## config.mk

```make
export PLATFORM = asap7
export DESIGN_NAME = glb_load_scheduler_flat
export DESIGN_NICKNAME = d
export VERILOG_FILES = /design/src/rtl/glb_load_scheduler_if.sv /design/src/rtl/glb_load_scheduler.sv /design/src/flat_wrapper.sv
export SDC_FILE = /design/constraint.sdc
export NUM_CORES = 1
export LEC_CHECK = 0
export BUFFER_PORTS_ARGS = -buffer_cell BUFx2_ASAP7_75t_R
export CORE_AREA = 1 1 15.2 15.4
export CORNER = WC
export DETAILED_ROUTE_END_ITERATION = 7
export DIE_AREA = 0 0 16.2 16.4
export SLEW_MARGIN = 0
export SYNTH_ARGS = -nofsm -noshare
export SYNTH_HDL_FRONTEND = slang
export SYNTH_SLANG_ARGS = --single-unit
```

## constraint.sdc

```tcl
# times in ps, capacitances in fF
create_clock -name clk -period 1325 [get_ports clk]
set_clock_uncertainty 20 [all_clocks]
set_input_delay 0 -clock clk [delete_from_list [all_inputs] [get_ports clk]]
set_output_delay 0 -clock clk [all_outputs]
set_load 5 [all_outputs]
```

## src/rtl/glb_load_scheduler_if.sv

```systemverilog
// rtl/glb_load_scheduler_if.sv - load request, DRAM stream and GLB write bus bundle
interface glb_load_scheduler_if #(
  parameter int ADDR_W = 12,
  parameter int DATA_W = 32
);
  // Load request and per-buffer word counts
  logic              start;
  logic [ADDR_W:0]   cfg_bias_words;
  logic [ADDR_W:0]   cfg_weight_words;
  logic [ADDR_W:0]   cfg_ifmap_words;
  logic              hold;

  // DRAM input stream
  logic              in_valid;
  logic [DATA_W-1:0] in_data;
  logic              in_ready;

  // GLB write port
  logic              bias_wen;
  logic              weight_wen;
  logic              ifmap_wen;
  logic [ADDR_W-1:0] glb_addr;
  logic [DATA_W-1:0] glb_wdata;

  // Status
  logic              busy;
  logic              load_done;

  // Requester / stream source side
  modport master (
    output start, cfg_bias_words, cfg_weight_words, cfg_ifmap_words, hold,
    output in_valid, in_data,
    input  in_ready,
    input  bias_wen, weight_wen, ifmap_wen, glb_addr, glb_wdata,
    input  busy, load_done
  );

  // Scheduler side
  modport slave (
    input  start, cfg_bias_words, cfg_weight_words, cfg_ifmap_words, hold,
    input  in_valid, in_data,
    output in_ready,
    output bias_wen, weight_wen, ifmap_wen, glb_addr, glb_wdata,
    output busy, load_done
  );
endinterface

```

## src/rtl/glb_load_scheduler.sv

```systemverilog
// rtl/glb_load_scheduler.sv - sequences the DRAM stream into bias, weight and ifmap GLBs
module glb_load_scheduler #(
  parameter int ADDR_W = 12,
  parameter int DATA_W = 32
) (
  input logic                  clk,
  input logic                  rst,
  glb_load_scheduler_if.slave  bus
);

  typedef enum logic [2:0] {
    IDLE,
    LD_BIAS,
    LD_WEIGHT,
    LD_IFMAP,
    DONE
  } state_t;

  state_t            state;
  logic [ADDR_W:0]   cnt_bias;
  logic [ADDR_W:0]   cnt_weight;
  logic [ADDR_W:0]   cnt_ifmap;
  logic [ADDR_W:0]   remaining;
  logic [ADDR_W-1:0] addr_cnt;

  logic              bias_wen_q;
  logic              weight_wen_q;
  logic              ifmap_wen_q;
  logic [ADDR_W-1:0] addr_q;
  logic [DATA_W-1:0] wdata_q;

  logic              loading;
  logic              xfer;
  logic              last_word;
  state_t            first_phase;
  state_t            after_phase;
  logic [ADDR_W:0]   first_count;
  logic [ADDR_W:0]   after_count;

  // First phase with a nonzero count; callers zero out phases already passed
  function automatic state_t first_nonzero(input logic [ADDR_W:0] b,
                                           input logic [ADDR_W:0] w,
                                           input logic [ADDR_W:0] i);
    if (b != '0)      return LD_BIAS;
    else if (w != '0) return LD_WEIGHT;
    else if (i != '0) return LD_IFMAP;
    else              return DONE;
  endfunction

  // Word count that belongs to a given phase
  function automatic logic [ADDR_W:0] count_of(input state_t s,
                                               input logic [ADDR_W:0] b,
                                               input logic [ADDR_W:0] w,
                                               input logic [ADDR_W:0] i);
    case (s)
      LD_BIAS:   return b;
      LD_WEIGHT: return w;
      LD_IFMAP:  return i;
      default:   return '0;
    endcase
  endfunction

  assign loading   = (state == LD_BIAS) || (state == LD_WEIGHT) || (state == LD_IFMAP);
  assign xfer      = bus.in_valid && loading && !bus.hold;
  assign last_word = (remaining == (ADDR_W+1)'(1));

  // Phase selection: on start from the raw config, on phase exit from the latched counts
  always_comb begin
    first_phase = first_nonzero(bus.cfg_bias_words, bus.cfg_weight_words, bus.cfg_ifmap_words);
    first_count = count_of(first_phase, bus.cfg_bias_words, bus.cfg_weight_words,
                           bus.cfg_ifmap_words);
    after_phase = DONE;
    case (state)
      LD_BIAS:   after_phase = first_nonzero('0, cnt_weight, cnt_ifmap);
      LD_WEIGHT: after_phase = first_nonzero('0, '0, cnt_ifmap);
      default:   after_phase = DONE;
    endcase
    after_count = count_of(after_phase, cnt_bias, cnt_weight, cnt_ifmap);
  end

  // Load FSM: latches counts on start, walks the phases, holds everything while stalled
  always_ff @(posedge clk or negedge rst) begin
    if (!rst) begin
      state      <= IDLE;
      cnt_bias   <= '0;
      cnt_weight <= '0;
      cnt_ifmap  <= '0;
      remaining  <= '0;
      addr_cnt   <= '0;
    end else begin
      case (state)
        IDLE: begin
          if (bus.start) begin
            cnt_bias   <= bus.cfg_bias_words;
            cnt_weight <= bus.cfg_weight_words;
            cnt_ifmap  <= bus.cfg_ifmap_words;
            state      <= first_phase;
            remaining  <= first_count;
            addr_cnt   <= '0;
          end
        end
        LD_BIAS, LD_WEIGHT, LD_IFMAP: begin
          if (xfer) begin
            if (last_word) begin
              // Next phase starts in the very next cycle, so no bubble between phases
              state     <= after_phase;
              remaining <= after_count;
              addr_cnt  <= '0;
            end else begin
              remaining <= remaining - (ADDR_W+1)'(1);
              addr_cnt  <= addr_cnt + ADDR_W'(1);
            end
          end
        end
        DONE: begin
          state <= IDLE;
        end
        default: begin
          state <= IDLE;
        end
      endcase
    end
  end

  // Registered write port: one-cycle delayed copy of each accepted word
  always_ff @(posedge clk or negedge rst) begin
    if (!rst) begin
      bias_wen_q   <= 1'b0;
      weight_wen_q <= 1'b0;
      ifmap_wen_q  <= 1'b0;
      addr_q       <= '0;
      wdata_q      <= '0;
    end else begin
      bias_wen_q   <= xfer && (state == LD_BIAS);
      weight_wen_q <= xfer && (state == LD_WEIGHT);
      ifmap_wen_q  <= xfer && (state == LD_IFMAP);
      if (xfer) begin
        addr_q  <= addr_cnt;
        wdata_q <= bus.in_data;
      end
    end
  end

  assign bus.in_ready   = loading && !bus.hold;
  assign bus.bias_wen   = bias_wen_q;
  assign bus.weight_wen = weight_wen_q;
  assign bus.ifmap_wen  = ifmap_wen_q;
  assign bus.glb_addr   = addr_q;
  assign bus.glb_wdata  = wdata_q;
  assign bus.busy       = (state != IDLE);
  assign bus.load_done  = (state == DONE);

endmodule

```

## src/flat_wrapper.sv

```systemverilog
// flat-port wrapper written by rule: the top's interface ports become plain ports
module glb_load_scheduler_flat 
#(
  parameter int ADDR_W = 12,
  parameter int DATA_W = 32
)
  (clk, rst, bus_start, bus_cfg_bias_words, bus_cfg_weight_words, bus_cfg_ifmap_words, bus_hold, bus_in_valid, bus_in_data, bus_in_ready, bus_bias_wen, bus_weight_wen, bus_ifmap_wen, bus_glb_addr, bus_glb_wdata, bus_busy, bus_load_done);
  glb_load_scheduler_if #(.ADDR_W(ADDR_W), .DATA_W(DATA_W)) bus_i ();
  input logic clk;
  input logic rst;
  input wire logic [$bits(bus_i.start)-1:0] bus_start;
  input wire logic [$bits(bus_i.cfg_bias_words)-1:0] bus_cfg_bias_words;
  input wire logic [$bits(bus_i.cfg_weight_words)-1:0] bus_cfg_weight_words;
  input wire logic [$bits(bus_i.cfg_ifmap_words)-1:0] bus_cfg_ifmap_words;
  input wire logic [$bits(bus_i.hold)-1:0] bus_hold;
  input wire logic [$bits(bus_i.in_valid)-1:0] bus_in_valid;
  input wire logic [$bits(bus_i.in_data)-1:0] bus_in_data;
  output wire logic [$bits(bus_i.in_ready)-1:0] bus_in_ready;
  output wire logic [$bits(bus_i.bias_wen)-1:0] bus_bias_wen;
  output wire logic [$bits(bus_i.weight_wen)-1:0] bus_weight_wen;
  output wire logic [$bits(bus_i.ifmap_wen)-1:0] bus_ifmap_wen;
  output wire logic [$bits(bus_i.glb_addr)-1:0] bus_glb_addr;
  output wire logic [$bits(bus_i.glb_wdata)-1:0] bus_glb_wdata;
  output wire logic [$bits(bus_i.busy)-1:0] bus_busy;
  output wire logic [$bits(bus_i.load_done)-1:0] bus_load_done;
  assign bus_i.start = bus_start;
  assign bus_i.cfg_bias_words = bus_cfg_bias_words;
  assign bus_i.cfg_weight_words = bus_cfg_weight_words;
  assign bus_i.cfg_ifmap_words = bus_cfg_ifmap_words;
  assign bus_i.hold = bus_hold;
  assign bus_i.in_valid = bus_in_valid;
  assign bus_i.in_data = bus_in_data;
  assign bus_in_ready = bus_i.in_ready;
  assign bus_bias_wen = bus_i.bias_wen;
  assign bus_weight_wen = bus_i.weight_wen;
  assign bus_ifmap_wen = bus_i.ifmap_wen;
  assign bus_glb_addr = bus_i.glb_addr;
  assign bus_glb_wdata = bus_i.glb_wdata;
  assign bus_busy = bus_i.busy;
  assign bus_load_done = bus_i.load_done;
  glb_load_scheduler #(.ADDR_W(ADDR_W), .DATA_W(DATA_W)) u_core (.clk(clk), .rst(rst), .bus(bus_i));
endmodule
```

==> flow_summary.yaml, run 1 <==
run_status:
  status: "completed"
die:
  die_w_um: 16.2
  boundaryPins: 126
  start_util_pct: 39.1
  die_height_um: 16.4
  rows: 53
  core_um2: 202
  die-area_um2: 266
global_routing:
  m3_usage_pct: 18.1
  track_usage_pct: 9.03
  grt_remaining_overflow: 0
  grtUsagem2_pct: 21.0
  grt_pass1_vias: 6296
  m4_usage_pct: 2.63
  grt-busiest-layer: "M2"
  grt_max_degree: 94
  grt_pass1_wl_mm: 3.12
clocking:
  tritoncts: "done"
  cts_max_level: 3
  clock-root-buffer: "BUFx4"
  clockBufferDepth: 2
  postCtsSetupBuffers: 0
  cts.sinks: 101
  clk_pin_slew_ps: 42
  clk_latency_ps: 99
  cts-buffers-inserted: 9
timing:
  finalSetupTns_ps: 0
  maxSlewHeadroom_pct: 9.64
  fmax_ghz: 1.54
  finalSetupViolCount: 0
  fin_crit_sh_pct: 49.0
  slew_viol_final: 0
  hold_ws_ps: 0.565
  fin_ws_ps: 675
  tightest_slew_ps: 289
  fin_crit_ps: 650
  hold_viol_final: 0
  grt_setup_unrepaired: "false"
placement:
  port_buffers: 125
  dp_hpwl_mm: 1.38
  dpl_worst_slack_ps: 715
  placed_cells: 867
  gp_congestion: 0.581
  placed_area_um2: 93.2
final_layout:
  final_layout_size_suffix_gt1_share_pct: 44.7
  stdcell_area_um2: 114
  nFillCells: 993
  regArea_um2: 38.3
  diodes: 0
  layout_commonest_cell: "BUFx2"
  nNetsFinal: 1110
  layout_common_cells: "BUFx2, DFFASRHQNx1, TIEHIx1, AO21x1, INVx1"
  final_cells: 1144
  final_util_pct: 56.4
  multi_input_area_um2: 34.3
  area_growth_pct: 44.3
pwr:
  powerDensity_nw_per_um2: 3780
  ir_drop_mv: 0.986
  p_leak_nw: 1050
  total_power_uw: 432
routing:
  drc_errors: 0
  first_iter_violations: 229
  drt-total-wl_mm: 2.12
  dr.pass1.iters: 4
  antenna_left: 0
  avgRoutedWirePerCell_um: 1.85
  dr_total_vias: 7123
  vias_per_cell: 6.23
logic_synthesis:
  yosysSeqAreaShare_pct: 48.4
  yosys.area.top_type: "DFFASRHQNx1"
  synthDominantCellAreaShare_pct: 48.4
  synth_cells: 568
  ys_seq_elements: 101
  synthTopCellsByArea: "DFFASRHQNx1, AO21x1, NOR2x1"
  synth_area_um2: 79.1
  synth_cell_types: 32
  synth.avg_cell_area_um2: 0.139
  synth_warnings: 1
critical_path:
  r2r_cells: 6
  cp-end-kind: "register"
  regToRegStartpoint: "u_core.state[2]"
  path_class: "register to register"
  rr_endpoint: "u_core.cnt_ifmap[3]"
  r2r_setup_slack_ps: 675
  crit_fanout: 35
  arrival_ps: 724
  setup.worst_path.start_class: "register"
  cp.required_ps: 1399
min_path:
  hold_path.class: "input port to register"
  hold_start: "bus_in_valid"
  hold_path_end: "u_core.addr_cnt[4]"
  min_path_cells: 5
run:
  max_cap_violations: 0
layout make-up:
cell class	instances	share of cell area, %
clock inverters	4	0.523
multi-input cells	347	30.0
tie cells	101	3.87
flip-flops and latches	101	33.5
clock buffers	11	1.02
inverters	83	3.18
well taps	106	2.71
repair buffers	391	25.2
cells in the mapped netlist (all sizes together):
library cell,instances
NAND2,27
NOR2,68
AOI21,5
AND4,11
OR2,7
NOR3,2
OR4,13
AOI221,2
OA211,8
OAI21,9
INV,83
AND3,24
AO21,84
AO32,10
OA31,1
OA21,17
BUF,36
OR3,17
TIEHI,1
OA22,1
DFFASRHQN,101
XOR2,3
AND5,1
AO221,17
AND2,16
AO31,2
OAI22,2
critical path, cell delays in order, from the launching register on:
cell and delay (ps):
DFFASRHQNx1 192, AND3x1 82, AND2x2 86, BUFx2 140, NOR2x1 47, AO21x1 40
BUFx2 30
registers in the layout, summed over array words and instances, names as in the netlist, 3 cells and up:
register,count
u_core.bus.glb_addr,12
u_core.bus.glb_wdata,32
u_core.state,3
u_core.remaining,13
u_core.cnt_ifmap,13
u_core.addr_cnt,12
u_core.cnt_weight,13
worst max path at each step:
stage               startpoint               endpoint  slack, ps  cells past startpoint
4_1_cts        u_core.state[2]    u_core.cnt_ifmap[3]        684                      6
5_1_grt        u_core.state[2]   u_core.cnt_weight[9]        649                      6
6_report       u_core.state[2]    u_core.cnt_ifmap[3]        675                      6
3_5_place_dp   u_core.state[2]   u_core.cnt_weight[9]        715                      5
3_3_place_gp   u_core.state[2]  u_core.cnt_weight[10]        734                      5
2_1_floorplan  u_core.state[1]   u_core.remaining[10]        830                      7
per-layer routing:
metal / up-vias / part of all wire, % / wire length (µm)
M6: 0 / 0 / 0
M1: 2741 / - / -
M2: 3858 / 37 / 774
M7: - / 0 / 0
M5: 0 / 2.9 / 61
M4: 58 / 10 / 220
M3: 466 / 50 / 1060
cells by family after synthesis:
logic type                count (synthesis)  share of synthesized area [%]
xor gates and xnor gates                  3                          0.608
AOI/OAI and AO/OA                       158                           21.3
buffers and inverters                   119                           8.22
and+or+nand+nor                         186                           21.5
other                                     1                         0.0553
DFF                                     101                           48.4
repair_timing:
item,CTS,global route
hold endpoints to repair,130,73
setup endpoints to repair,0,0
hold buffers,179,83
where the power goes:
group          internal [mW]  switching (mW)  leakage (nW)  total [mW]
sequential             0.123          0.0346           241       0.157
clock                 0.0137          0.0239          25.6      0.0375
combinational          0.118           0.118           785       0.237
total                  0.254           0.176          1050       0.432
(Power assumes the default switching activity.)
==> inputs of run 2 (changes only) <==
--- a/config.mk
+++ b/config.mk
@@ -5,11 +5,12 @@
 export SDC_FILE = /design/constraint.sdc
 export NUM_CORES = 1
 export LEC_CHECK = 0
+export ABC_AREA = 1
 export BUFFER_PORTS_ARGS = -buffer_cell BUFx2_ASAP7_75t_R
-export CORE_AREA = 1 1 15.2 15.4
+export CORE_AREA = 1 1 15.8 16
 export CORNER = WC
 export DETAILED_ROUTE_END_ITERATION = 7
-export DIE_AREA = 0 0 16.2 16.4
+export DIE_AREA = 0 0 16.8 17
 export SLEW_MARGIN = 0
 export SYNTH_ARGS = -nofsm -noshare
 export SYNTH_HDL_FRONTEND = slang
==> constraint.sdc (replaced) <==
# times in ps, capacitances in fF
create_clock -name clk -period 520 [get_ports clk]
set_clock_uncertainty 20 [all_clocks]
set_input_delay 0 -clock clk [delete_from_list [all_inputs] [get_ports clk]]
set_output_delay 0 -clock clk [all_outputs]
set_load 5 [all_outputs]
==> run 2 against run 1 <==
  * Sequential cell count unchanged
  * Hold slack improved by 5.4 ps
  * Synthesized cell count increased by 14%
  * Power increased by 20%
  * Sequential share of layout area decreased by 2.7 points
  * First-iteration DRC count decreased by 46%
  * Wire length increased by 7.4%
  * Clock power increased to 2.9 times the previous value
  * Critical endpoint is now u_core.remaining[11]
  * Count of clock-buffer cells in the layout unchanged
==> flow_summary.yaml, run 2 <==
global_routing:
  grt_pass1_wl_mm: 3.49
  grt_pass1_vias: 6841
  grt_remaining_overflow: 0
  grt_max_degree: 59
  track_usage_pct: 9.45
pwr:
  ir_drop_mv: 1.59
  powerDensity_nw_per_um2: 4160
  total_power_uw: 518
  p_leak_nw: 1270
die:
  die_height_um: 17
  boundaryPins: 126
  core_um2: 219
  start_util_pct: 39.0
  rows: 55
  die_w_um: 16.8
  die-area_um2: 286
logic_synthesis:
  yosysMostFrequentCell: "AO21x1"
  yosysSeqAreaShare_pct: 44.8
  synthDominantCellAreaShare_pct: 44.8
  synth-simple-area-share_pct: 26.4
  synth_compound_area_share_pct: 21.1
  synth_top_flop_cell: "DFFASRHQNx1"
  ys_seq_elements: 101
  synth_comb_area_leader: "simple AND/OR/NAND/NOR gates"
  synth_cells: 649
  synth_warnings: 1
  synth.avg_cell_area_um2: 0.132
  synthTopCellsByArea: "DFFASRHQNx1, AO21x1, NOR2x1"
  synth_fa_ha_area_share_pct: 0
  netlist_top_cells_count: "AO21x1, DFFASRHQNx1, INVx1, NOR2x1, NAND2x1"
  synth_xor_xnor_area_share_pct: 0.188
  async_flop_share_pct: 100
  yosys.area.top_type: "DFFASRHQNx1"
  synth_area_um2: 85.5
  synth_cell_types: 31
final_layout:
  final_layout_size_suffix_gt1_share_pct: 41.1
  layout_common_cells: "BUFx2, AO21x1, DFFASRHQNx1, TIEHIx1, INVx1"
  layout_commonest_cell: "BUFx2"
  nNetsFinal: 1231
  area_growth_pct: 45.4
  diodes: 0
  largest_reg_flops: 32
  final_cells: 1270
timing:
  tightest_slew_ps: 173
  maxSlewHeadroom_pct: 46.0
  fmax_ghz: 2.01
  fin_ws_ps: 21.3
  finalSetupViolCount: 0
  hold_ws_ps: 5.99
  finalSetupTns_ps: 0
  fin_crit_ps: 499
  grt_setup_unrepaired: "false"
  slew_viol_final: 0
  fin_crit_sh_pct: 95.9
  hold_viol_final: 0
clocking:
  clock-root-buffer: "BUFx4"
  cts.sinks: 101
  cts_max_level: 3
  postCtsSetupBuffers: 0
  clk_latency_ps: 101
  tritoncts: "done"
  cts-buffers-inserted: 9
  clockBufferDepth: 2
  clk_pin_slew_ps: 49
routing:
  drc_errors: 0
  first_iter_violations: 124
  antenna_left: 0
  avgRoutedWirePerCell_um: 1.79
  vias_per_cell: 6.01
  dr.pass1.iters: 4
  dr_total_vias: 7630
  drt-total-wl_mm: 2.28
run_status:
  status: "completed"
critical_path:
  cp.required_ps: 573
  critical_path.startpoint: "u_core.state[0]"
  arrival_ps: 552
  cp-end-kind: "register"
  path_class: "register to register"
  regToRegStartpoint: "u_core.state[0]"
  crit_fanout: 20
  setup.worst_path.start_class: "register"
min_path:
  hold_start: "bus_in_data[13]"
  hold_path.class: "input port to register"
placement:
  dpl_worst_slack_ps: 40.5
  gp_congestion: 0.555
  port_buffers: 125
  placed_cells: 979
  dp_hpwl_mm: 1.48
run:
  max_cap_violations: 0
[run 2: cell count changes in the layout (fill, tap and decap cells not counted), sizes merged, moves of 11 or more]
cell,before,now
AND3,24,48
OA21,17,2
AOI21,5,23
BUF,402,432
NOR2,68,79
INV,86,103
OR4,13,0
AO21,84,111
OAI21,9,43
OR3,17,6
NAND2,27,66
AO221,17,0
[run 2: logic make-up after synthesis]
kind of cell,after synthesis
AND/OR/NAND/NOR,239
AO/OA/AOI/OAI,182
buffers and inverters,125
flip-flops,101
XOR/XNOR,1
other,1
[run 2: power breakdown]
| group | switching [mW] | internal (mW) |
|---|---|---|
| logic | 0.103 | 0.0862 |
| registers | 0.0252 | 0.193 |
| clock network | 0.0666 | 0.0421 |
| total | 0.195 | 0.321 |
[run 2: worst paths after layout]
check,slack (ps),endpoint,cells past startpoint
max in group asynchronous,371,u_core.remaining[6],7
worst min register to register,74,u_core.addr_cnt[10],1
worst max-delay path,21,u_core.remaining[11],10
worst max register to register,21,u_core.remaining[11],10
worst min-delay path,6,u_core.bus.glb_wdata[13],6
min in group asynchronous,20,u_core.bus.weight_wen,6
[run 2: final cells by class]
| class | instances | area [µm²] |
|---|---|---|
| multi-input combinational | 422 | 40.8 |
| sequential | 101 | 38.3 |
| tap | 110 | 3.21 |
| fill | 1147 | 94.6 |
| tie | 101 | 4.42 |
| inverter | 99 | 4.40 |
| clock buffer | 11 | 1.30 |
| timing repair buffer | 421 | 31.1 |
| clock inverter | 5 | 0.802 |
[run 2: timing repair]
item,in CTS,in global routing
gates cloned,0,0
hold buffers,204,71
setup endpoints to repair,1,1
endpoints found under the hold margin,129,54
[run 2: per-stage QoR]
stage	util (%)	instance area, µm²
global placement	46.6	102
CTS	54.4	119
finish	56.8	124
global route	56.8	124
detailed placement	46.6	102
floorplan	-	89.9
[run 2: layer usage]
layer,GRT usage (%),vias to the layer above,wire length [µm]
M7,0,-,0
M6,0,0,0
M5,1.59,0,35
M4,2.60,39,251
M3,18.6,483,1090
M2,23.4,4111,899
M1,-,2997,-
[run 2: worst max-delay path, stage by stage (launching register included)]
cell	delay [ps]
DFFASRHQNx1	127
NAND2x2	42
NAND2x2	26
NOR2x2	25
NAND2x2	22
NAND2x2	40
BUFx10	58
OAI21x1	24
BUFx2	35
OAI21x1	18
BUFx2	29
==> inputs of run 3 (changes only) <==
--- a/config.mk
+++ b/config.mk
@@ -11,6 +11,7 @@
 export CORNER = WC
 export DETAILED_ROUTE_END_ITERATION = 7
 export DIE_AREA = 0 0 16.8 17
+export PLACE_DENSITY = 0.64
 export SLEW_MARGIN = 0
 export SYNTH_ARGS = -nofsm -noshare
 export SYNTH_HDL_FRONTEND = slang
==> constraint.sdc (replaced) <==
# times in ps, capacitances in fF
create_clock -name clk -period 420 [get_ports clk]
set_clock_uncertainty 20 [all_clocks]
set_input_delay 0 -clock clk [delete_from_list [all_inputs] [get_ports clk]]
set_output_delay 0 -clock clk [all_outputs]
set_load 5 [all_outputs]
==> run 3 against run 2 <==
  * The run now ends with setup timing unresolved
  * Setup slack worse by 52 ps
  * Sequential cell count unchanged
  * Combinational power up 35%
  * Cell area up 5.6%
  * Sequential power up 21%
  * Fmax up 11%
  * Global-route usage up 0.21 points
  * Final cell count up 5.2%
  * Hold slack worse by 0.32 ps
  * Core utilization up 3.2 points
  * Largest cell class unchanged
==> flow_summary.yaml, run 3 (synthesized netlist as in run 2, its figures left out) <==
critical_path:
  cpMostUsedCell: "NAND2x2"
  rr_endpoint: "u_core.addr_cnt[3]"
  cp-end-kind: "register"
  cp_cell_sequence: "BUFx3 -> NAND2x2 -> NAND2x2 -> NOR2x2 -> NAND2x2 -> NAND2x2 -> BUFx6f -> INVx6 -> OR3x1 -> NAND2x1 -> AND3x2"
  crit_fanout: 5
  cp.required_ps: 471
  max_stage_delay_ps: 104
  arrival_ps: 501
  path_class: "register to register"
  r2r_cells: 11
  setup.worst_path.start_class: "register"
  r2r_setup_slack_ps: -31
  regToRegStartpoint: "u_core.state[0]"
  crit_slowest_cell: "DFFASRHQNx1"
final_layout:
  regArea_um2: 38.3
  nFillCells: 1134
  layout_common_cells: "BUFx2, AO21x1, DFFASRHQNx1, TIEHIx1, INVx1"
  final_util_pct: 60.0
  multi_input_area_um2: 41.1
  final_layout_size_suffix_gt1_share_pct: 45.0
  area_growth_pct: 53.6
  largest_reg_flops: 32
  stdcell_area_um2: 131
  nNetsFinal: 1297
  diodes: 0
  layout_commonest_cell: "BUFx2"
pwr:
  ir_drop_mv: 2.42
  p_leak_nw: 1420
  powerDensity_nw_per_um2: 4950
die:
  die_height_um: 17
  die-area_um2: 286
  die_w_um: 16.8
  rows: 55
  start_util_pct: 39.0
  boundaryPins: 126
  core_um2: 219
global_routing:
  grt_pass1_wl_mm: 3.53
  grt_remaining_overflow: 0
  grt_max_degree: 50
  grt_pass1_vias: 7179
  track_usage_pct: 9.66
clocking:
  clock-root-buffer: "BUFx4"
  cts_max_level: 3
  cts.sinks: 101
  clk_latency_ps: 99
  cts-buffers-inserted: 9
  clk_pin_slew_ps: 46
  clockBufferDepth: 2
  tritoncts: "done"
timing:
  fmax_ghz: 2.22
  hold_viol_final: 0
  grt_setup_unrepaired: "true"
  maxSlewHeadroom_pct: 44.9
  hold_ws_ps: 5.67
  fin_crit_ps: 451
  tightest_slew_ps: 176
  fin_ws_ps: -30.5
  finalSetupViolCount: 43
  finalSetupTns_ps: -506
  fin_crit_sh_pct: 107
  slew_viol_final: 0
routing:
  avgRoutedWirePerCell_um: 1.79
  drc_errors: 0
  dr_total_vias: 7988
  drt-total-wl_mm: 2.39
  wl_m2_um: 848
  routed-wl-m3_mm: 1.24
  antenna_left: 0
  first_iter_violations: 134
  m4_length_um: 228
  vias_per_cell: 5.98
  dr.pass1.iters: 4
min_path:
  hold_path_end: "u_core.addr_cnt[11]"
  hold_path.class: "input port to register"
  min_path_cells: 7
  hold_start: "bus_hold"
placement:
  dp_hpwl_mm: 1.53
  port_buffers: 125
  gp_congestion: 0.569
  placed_area_um2: 108
run:
  max_cap_violations: 0
run_status:
  status: "finished, violations left"
  violations: "setup timing"
==> run 3: cell count changes in the layout (fill, tap and decap cells not counted), moves of 2 or more <==
cell     delta
BUFx12f     +4
BUFx2      +41
BUFx3      +11
BUFx4f      +2
BUFx6f      +8
INVx1       -4
INVx2       +4
NAND2x1     -4
NAND2x2     +4
==> run 3: power by group <==
part / switching [mW] / internal [mW] / total (mW)
Clock: 0.0827 / 0.0466 / 0.129
Sequential: 0.0242 / 0.239 / 0.263
Combinational: 0.138 / 0.118 / 0.257
==> run 3: how the worst max path moves through the flow <==
stage,start,end,cells after the start
floorplan,u_core.state[1],u_core.addr_cnt[3],10
global placement,u_core.state[0],u_core.state[0],10
detailed placement,u_core.state[1],u_core.remaining[3],11
CTS,u_core.state[0],u_core.addr_cnt[3],11
global route,u_core.state[0],u_core.addr_cnt[3],11
finish,u_core.state[0],u_core.addr_cnt[3],11
==> run 3: metrics by stage <==
| step | instances | setup WS (ps) | total power, mW |
|---|---|---|---|
| final | 1336 | -30.5 | 0.650 |
| after global routing | 1336 | -40.3 | 0.674 |
| after CTS | 1283 | -32.5 | 0.644 |
| after detailed placement | 1049 | -29.3 | 0.491 |
| after global placement | 1049 | -20.9 | 0.490 |
| after floorplan | 749 | -84.9 | 0.423 |
==> run 3: timing repair <==
action,in CTS,in global routing
endpoints found under the setup margin,87,68
pin swaps,1,6
cloned,0,1
endpoints found under the hold margin,138,38
setup buffers,3,4
hold buffers,215,48
==> run 3: final cells by class <==
| type | count | area share, % |
|---|---|---|
| Sequential cell | 101 | 29.2 |
| Clock buffer | 10 | 0.855 |
| Clock inverter | 6 | 0.811 |
| Multi-Input combinational cell | 422 | 31.3 |
| Inverter | 99 | 3.42 |
| Timing Repair Buffer | 487 | 28.6 |
| Tap cell | 110 | 2.44 |
| Tie cell | 101 | 3.36 |
==> run 3: critical path, delay by kind of cell, from the launching register on <==
family	cells	cell delay [ps]
DFF	1	104
buffers and inverters	3	83
and+or+nand+nor	8	215
==> run 3: routing by layer <==
metal | vias to the layer above | track usage [%] | part of all wire, %
M7 | - | 0 | 0
M6 | 0 | 0 | 0
M5 | 0 | 2.47 | 2.9
M4 | 73 | 2.21 | 9.5
M3 | 501 | 20.5 | 52
M2 | 4286 | 21.8 | 35
M1 | 3128 | - | -
